--- src/rtl/uart_tx_sched.sv ---
// Round-robin scheduler sharing one UART transmitter among NUM_REQ byte producers
// over a four-phase tx_req/tx_ack handshake. Optional watchdog: UART_TX_SCHED_TIMEOUT_EN.
module uart_tx_sched #(
    parameter int NUM_REQ = 4,
    parameter int DATA_W  = 8,
    parameter int TIMEOUT = 1024
) (
    input  logic                       clk,
    input  logic                       rst,
    input  logic [NUM_REQ-1:0]         req_valid,
    input  logic [NUM_REQ*DATA_W-1:0]  req_data,
    output logic [NUM_REQ-1:0]         req_ready,
    output logic                       tx_req,
    output logic [DATA_W-1:0]          tx_data,
    input  logic                       tx_ack,
    output logic [$clog2(NUM_REQ)-1:0] grant_id,
    output logic                       busy,
    output logic                       timeout_err
);

    localparam int IDX_W = $clog2(NUM_REQ);
    localparam int CND_W = IDX_W + 1;

    if (NUM_REQ < 2 || TIMEOUT < 1) begin : g_param_check
        $error("uart_tx_sched: NUM_REQ must be >= 2 and TIMEOUT >= 1");
    end

    typedef enum logic [1:0] {
        IDLE,
        REQ_HI,
        REQ_LO
    } state_t;

    state_t           state;
    logic             ack_meta;
    logic             ack_s;
    logic [IDX_W-1:0] last;
    logic             win_found;
    logic [IDX_W-1:0] win_idx;
    logic [CND_W-1:0] cand;
    logic             hi_done;
    logic             lo_done;
    logic             tmo_hit;

    // NOTE: sequential state uses non-blocking assignments so every flop samples
    // pre-edge values; blocking here would collapse the two synchronizer stages.
    always_ff @(posedge clk or posedge rst) begin : ack_sync
        if (rst) begin
            ack_meta <= 1'b0;
            ack_s    <= 1'b0;
        end else begin
            ack_meta <= tx_ack;
            ack_s    <= ack_meta;
        end
    end

    // Scan from farthest to nearest after `last`, so the nearest valid requester
    // is written last and wins without needing an early exit.
    // NOTE: every variable gets a default before the loop so no latch is inferred.
    always_comb begin
        win_found = 1'b0;
        win_idx   = '0;
        cand      = '0;
        for (int k = NUM_REQ; k >= 1; k--) begin
            cand = {1'b0, last} + CND_W'(k);
            if (cand >= CND_W'(NUM_REQ)) begin
                cand = cand - CND_W'(NUM_REQ);
            end
            if (req_valid[cand[IDX_W-1:0]]) begin
                win_found = 1'b1;
                win_idx   = cand[IDX_W-1:0];
            end
        end
    end

    assign hi_done = (state == REQ_HI) && ack_s;
    assign lo_done = (state == REQ_LO) && !ack_s;

`ifdef UART_TX_SCHED_TIMEOUT_EN
    localparam int CNT_W = $clog2(TIMEOUT + 1);

    logic [CNT_W-1:0] tmo_cnt;
    logic             tmo_err_q;

    // Counter stays at zero in IDLE and clears on every state change, so it
    // always measures cycles spent in the current wait state.
    assign tmo_hit = (state != IDLE) && !hi_done && !lo_done &&
                     (tmo_cnt == CNT_W'(TIMEOUT - 1));

    always_ff @(posedge clk or posedge rst) begin : tmo
        if (rst) begin
            tmo_cnt   <= '0;
            tmo_err_q <= 1'b0;
        end else begin
            if (state == IDLE || hi_done || lo_done || tmo_hit) begin
                tmo_cnt <= '0;
            end else begin
                tmo_cnt <= tmo_cnt + CNT_W'(1);
            end
            if (tmo_hit) begin
                tmo_err_q <= 1'b1;
            end
        end
    end

    assign timeout_err = tmo_err_q;
`else
    assign tmo_hit     = 1'b0;
    assign timeout_err = 1'b0;
`endif

    always_ff @(posedge clk or posedge rst) begin : fsm
        if (rst) begin
            state     <= IDLE;
            tx_req    <= 1'b0;
            busy      <= 1'b0;
            req_ready <= '0;
            tx_data   <= '0;
            grant_id  <= '0;
            last      <= IDX_W'(NUM_REQ - 1);
        end else begin
            req_ready <= '0;
            unique case (state)
                IDLE: begin
                    if (win_found) begin
                        state     <= REQ_HI;
                        tx_req    <= 1'b1;
                        busy      <= 1'b1;
                        req_ready <= NUM_REQ'(1) << win_idx;
                        tx_data   <= req_data[win_idx*DATA_W +: DATA_W];
                        grant_id  <= win_idx;
                        last      <= win_idx;
                    end
                end
                REQ_HI: begin
                    if (hi_done || tmo_hit) begin
                        state  <= REQ_LO;
                        tx_req <= 1'b0;
                    end
                end
                REQ_LO: begin
                    if (lo_done || tmo_hit) begin
                        state <= IDLE;
                        busy  <= 1'b0;
                    end
                end
                default: begin
                    state  <= IDLE;
                    tx_req <= 1'b0;
                    busy   <= 1'b0;
                end
            endcase
        end
    end

endmodule

--- config.mk ---
export PLATFORM = ihp-sg13g2
export DESIGN_NAME = uart_tx_sched
export DESIGN_NICKNAME = d
export VERILOG_FILES = /design/src/rtl/uart_tx_sched.sv
export SDC_FILE = /design/constraint.sdc
export NUM_CORES = 1
export LEC_CHECK = 0
export BUFFER_PORTS_ARGS = -buffer_cell sg13g2_buf_2
export CORE_ASPECT_RATIO = 1.2
export CORE_MARGIN = 18
export CORE_UTILIZATION = 33
export CTS_CLUSTER_DIAMETER = 60
export DETAILED_ROUTE_END_ITERATION = 16
export GPL_ROUTABILITY_DRIVEN = 0
export PLACE_DENSITY_LB_ADDON = 0.05
export SYNTH_ARGS = -nofsm -noshare
export SYNTH_HDL_FRONTEND = slang
export SYNTH_SLANG_ARGS = --single-unit
--- constraint.sdc ---
create_clock -name clk -period 2.9 [get_ports clk]
set_clock_uncertainty 0.2 [all_clocks]
set_input_delay 0.58 -clock clk [delete_from_list [all_inputs] [get_ports clk]]
set_output_delay 0.58 -clock clk [all_outputs]
set_load 0.02 [all_outputs]
==> results of run 1 <==
-- synthesized netlist by cell type --
| library cell | number |
|---|---|
| nor4_2 | 1 |
| buf_2 | 2 |
| a221oi_1 | 17 |
| a21oi_1 | 11 |
| o21ai_1 | 7 |
| or2_1 | 1 |
| xnor2_1 | 1 |
| buf_8 | 1 |
| inv_1 | 12 |
| nand2b_2 | 1 |
| buf_1 | 3 |
| nand2b_1 | 1 |
| and3_2 | 1 |
| nor4_1 | 1 |
| nor2_1 | 9 |
| and2_1 | 10 |
| nand2_1 | 11 |
| nor2b_1 | 1 |
| nor3_2 | 1 |
| buf_4 | 2 |
| nand3_1 | 1 |
| tielo | 1 |
| or3_1 | 1 |
| dfrbpq_1 | 22 |
| a21o_1 | 3 |
-- area by class of cell --
type | instances | area [um2]
fill | 391 | 3340
sequential | 22 | 1080
tie | 1 | 7.26
clock inverter | 2 | 10.9
inverter | 12 | 65.3
clock buffer | 5 | 72.6
timing repair buffer | 67 | 593
multi-input combinational | 79 | 824
-- critical path, cell delays in order --
cell and delay (ns):
buf_2 0.08, or2_1 0.10, a221oi_1 0.25, nand2_1 0.22, buf_1 0.19, a221oi_1 0.12, a221oi_1 0.08
-- metrics by stage --
stage	setup slack [ns]	total power, W
2_1_floorplan	1.33	0.000915
3_3_place_gp	0.915	0.00106
3_5_place_dp	0.901	0.00107
4_1_cts	1.11	0.00120
5_1_grt	0.978	0.00127
6_report	1.12	0.00119
-- final timing paths --
path / endpoint / startpoint
min reg2reg: tx_data[2]$_DFFE_PP0P_ / tx_data[2]$_DFFE_PP0P_
max reg2reg: tx_data[0]$_DFFE_PP0P_ / last[0]$_DFFE_PP1P_
min in group asynchronous: state[0]$_DFFE_PP0P_ / rst
max: tx_data[0]$_DFFE_PP0P_ / req_valid[1]
max in group asynchronous: tx_data[0]$_DFFE_PP0P_ / rst
min: tx_data[2]$_DFFE_PP0P_ / tx_data[2]$_DFFE_PP0P_
-- routing by layer --
metal | wire, um | share of wire (%) | GRT usage [%]
Metal2 | 3020 | 59 | 15.0
Metal3 | 2110 | 41 | 8.31
Metal4 | 12 | 0.23 | 0
Metal5 | 0 | 0 | 0
-- registers in the layout (all words and copies together) (netlist names) --
signal,flops
ack_meta,1
ack_s,1
busy,1
grant_id,2
last,2
req_ready,4
state,2
tx_data,8
tx_req,1
-- power breakdown --
group | total (W) | internal [W] | switching, W
sequential | 0.000633 | 0.000584 | 0.0000496
combinational | 0.000423 | 0.000171 | 0.000252
clock | 0.000135 | 0.0000657 | 0.0000693
total | 0.00119 | 0.000821 | 0.000370
-- logic make-up (layout without fill, tap and decap cells) --
group	after synthesis	count (layout)	synth area share, %
simple gates	40	40	17.5
compound gates	38	38	21.7
flops	22	22	52.2
buf+inv	20	86	7.64
other cells	1	1	0.351
xor+xnor	1	1	0.702
==> reports/metrics.cfg, run 1 <==
[placed_design]
portBuffers = 54
place_inst = 180
placedInstanceArea_um2 = 2550
hpwl_um = 4170

[critical_path]
startpoint_type = input pin
critical_path_required_ns = 2.75
arrival_ns = 1.64
critPathCaptureType = register
rr_worst_depth = 6
criticalPathCategory = input pin to register
crit_fanout = 8
reg2reg_slack_ns = 1.38

[logic_synthesis]
ys_seq_elements = 22
synth_cell_types = 25
yosysSeqAreaShare_pct = 52.2
syn_inst = 122
netlist_area_um2 = 2070
synth_top_area_cell = dfrbpq_1
synth_top_area_share_pct = 52.2
netlist_top_cells_area = dfrbpq_1, a221oi_1, a21oi_1
avgSynthCellArea_um2 = 16.9
yosysWarnings = 1
syn_nets = 161

[final_layout]
fin_util_pct = 44.3
layout.cells.non_filler = 188
nNetsFinal = 227
n_antenna_cell = 0
drive_gt1_share_pct = 33.5
final_cell_mix = buf_2, dfrbpq_1, a221oi_1
syn_to_final_growth_pct = 28.3
layout_commonest_cell = buf_2
final_cell_area_um2 = 2650

[timing]
fmax_mhz = 561
whs_ns = 0.103
finalSetupViolations = 0
setup_tns_ns = 0
finalCriticalPeriod_ns = 1.78
worst_slew_pin_slew_ns = 0.292
period_share_pct = 61.5
relSlewSlack_pct = 88.4
drv_fanout = 0
slew_violations = 0
hold_viol_final = 0
rsz0062_at_grt = no

[detailed_routing]
drt-total-wl_um = 5150
avgViaCountPerCell = 5.63
drc = 0
routedWlPerCell_um = 27.4
vias = 1058
postRouteAntennaNets = 0
dr.pass1.iters = 4
first_iter_violations = 59

[clocking]
clock_latency_ns = 0.19
cts_max_level = 2
ctsResizeCount = 0
clockBufferDepth = 2
postCtsSetupBuffers = 0
hold_buffers = 1
cts_tree = built
cts_root_buf = buf_4
cts.clk_slew.worst_paths_ns = 0.04
cts.sinks = 22
cts_made_buffers = 5

[floorplanning]
row_count = 22
die_area_um2 = 13300
die_width_um = 108
start_util_pct = 34.5
coreArea_um2 = 5990
die_h_um = 123
boundaryPins = 56
tapCellCount = 0

[global_route]
antenna_found_initial = 0
gr-total-overflow = 0
grt_pass1_wl_um = 8110
grt_max_degree = 9
gr-usage-all-layers_pct = 5.61
grt_pass1_vias = 1208

[power_and_ir_drop]
p_per_area_nw_per_um2 = 449
cellLeakagePower_nw = 218
irDropWorstVdd_v = 0.00321

[run_status]
status = finished clean

[hold_path]
hold_path_class = register to register
hold_depth = 2

[run]
drv_cap = 0

(Power assumes the default switching activity.)
==> run 2, diff against run 1 <==
clock period = 1.85 ns   (was 2.9 ns; I/O delays follow)
==> reports/metrics.cfg, run 2 (synthesized netlist as in run 1, its figures left out) <==
[power_and_ir_drop]
power_frac_seq_pct = 53.2
irDropWorstVdd_v = 0.00444
p_comb_share_pct = 35.7
cellLeakagePower_nw = 219
clkPwrFrac_pct = 11.1
netSwitchingPower_w = 0.000578
total_power_w = 0.00187
cellInternalPower_w = 0.00129
p_sw_share_pct = 30.9
p_per_area_nw_per_um2 = 704

[detailed_routing]
drt-total-wl_um = 5200
wl_metal4_um = 51
avgViaCountPerCell = 5.54
routedWlPerCell_um = 27.7
dr.pass1.iters = 4
metal3_length_um = 2220
postRouteAntennaNets = 0
first_iter_violations = 45
drc = 0
wl_metal2_um = 2940
vias = 1041

[clocking]
cts_root_buf = buf_4
clockBufferDepth = 2
cts_made_buffers = 5
hold_buffers = 1
cts_max_level = 2
ctsResizeCount = 0
cts.clk_slew.worst_paths_ns = 0.04
clock_latency_ns = 0.19
cts.sinks = 22
postCtsSetupBuffers = 0
cts_tree = built

[floorplanning]
boundaryPins = 56
start_util_pct = 34.5
tapCellCount = 0
row_count = 22
die_area_um2 = 13300
coreArea_um2 = 5990
die_width_um = 108
die_h_um = 123

[timing]
setup_tns_ns = 0
slew_violations = 0
relSlewSlack_pct = 89.4
finalCriticalPeriod_ns = 1.54
worst_slew_pin_slew_ns = 0.265
rsz0062_at_grt = no
period_share_pct = 83.3
hold_viol_final = 0
finalSetupViolations = 0
drv_fanout = 0
fmax_mhz = 649

[final_layout]
drive_gt1_share_pct = 35.1
regMostFlops = tx_data
nNetsFinal = 227
syn_to_final_growth_pct = 28.5
fin_util_pct = 44.4
n_antenna_cell = 0
fillers = 387
largest_register_ffs = 8
final_cell_mix = buf_2, dfrbpq_1, a221oi_1
reg.largest.list = tx_data x8, req_ready x4
layout_commonest_cell = buf_2

[critical_path]
rr_worst_depth = 6
critical_path_required_ns = 1.70
startpoint_type = input pin
reg2reg_slack_ns = 0.35
crit_fanout = 8
arrival_ns = 1.39
r2r-start = last[0]$_DFFE_PP1P_
critPathCaptureType = register
endpoint = tx_data[4]$_DFFE_PP0P_
timing.rr.end = tx_data[4]$_DFFE_PP0P_
criticalPathCategory = input pin to register
crit_start = req_valid[1]

[placed_design]
portBuffers = 54
hpwl_um = 4240

[hold_path]
hold_path_class = input pin to register

[global_route]
gr-usage-all-layers_pct = 5.61
antenna_found_initial = 0
grt_pass1_vias = 1137
grt_max_degree = 9
grt_pass1_wl_um = 8000
gr-total-overflow = 0

[run_status]
status = finished clean

[run]
drv_cap = 0

-- run 2: how the worst min path moves through the flow --
stage                       start                 end  slack (ns)  cells past startpoint
2_1_floorplan  ack_meta$_DFF_PP0_     ack_s$_DFF_PP0_       -0.02                      0
3_3_place_gp   ack_meta$_DFF_PP0_     ack_s$_DFF_PP0_       -0.01                      0
3_5_place_dp   ack_meta$_DFF_PP0_     ack_s$_DFF_PP0_       -0.02                      0
4_1_cts                    tx_ack  ack_meta$_DFF_PP0_        0.06                      1
5_1_grt                    tx_ack  ack_meta$_DFF_PP0_        0.05                      1
6_report                   tx_ack  ack_meta$_DFF_PP0_        0.07                      1
-- run 2: metrics by stage --
step           area (um2)  worst slack, ns  hold slack [ns]  cells
2_1_floorplan        2070            0.492          -0.0164    122
3_3_place_gp         2560            0.145          -0.0149    180
3_5_place_dp         2560            0.105          -0.0158    180
4_1_cts              2660            0.313           0.0593    188
5_1_grt              2660            0.146           0.0451    188
6_report             2660            0.309           0.0661    188
-- run 2: power groups by stage --
stage	Clock [W]	Sequential, W	Combinational [W]
2_1_floorplan	0	0.00107	0.000361
3_3_place_gp	0	0.00100	0.000669
3_5_place_dp	0	0.00100	0.000683
4_1_cts	0.000215	0.000997	0.000681
5_1_grt	0.000234	0.00102	0.000754
6_report	0.000207	0.000995	0.000668
-- run 2: critical path, stage by stage --
cell	delay, ns
buf_2	0.08
and2_1	0.09
a221oi_1	0.27
nand2_1	0.24
buf_2	0.17
a221oi_1	0.10
a221oi_1	0.07
-- run 2: cell type report --
class                   count  area, um2  area share (%)
multi-input cells          79        824            31.0
clock buffers               5       72.6            2.73
tie cells                   1       7.26           0.273
clock inverters             2       10.9           0.410
flip-flops and latches     22       1080            40.6
inverters                  12       65.3            2.46
repair buffers             67        599            22.5
-- run 2: routing by layer --
metal / global-route usage [%] / part of all wire [%]
Metal3: 8.66 / 43
Metal4: 0 / 0.98
Metal2: 14.6 / 56
Metal5: 0 / 0
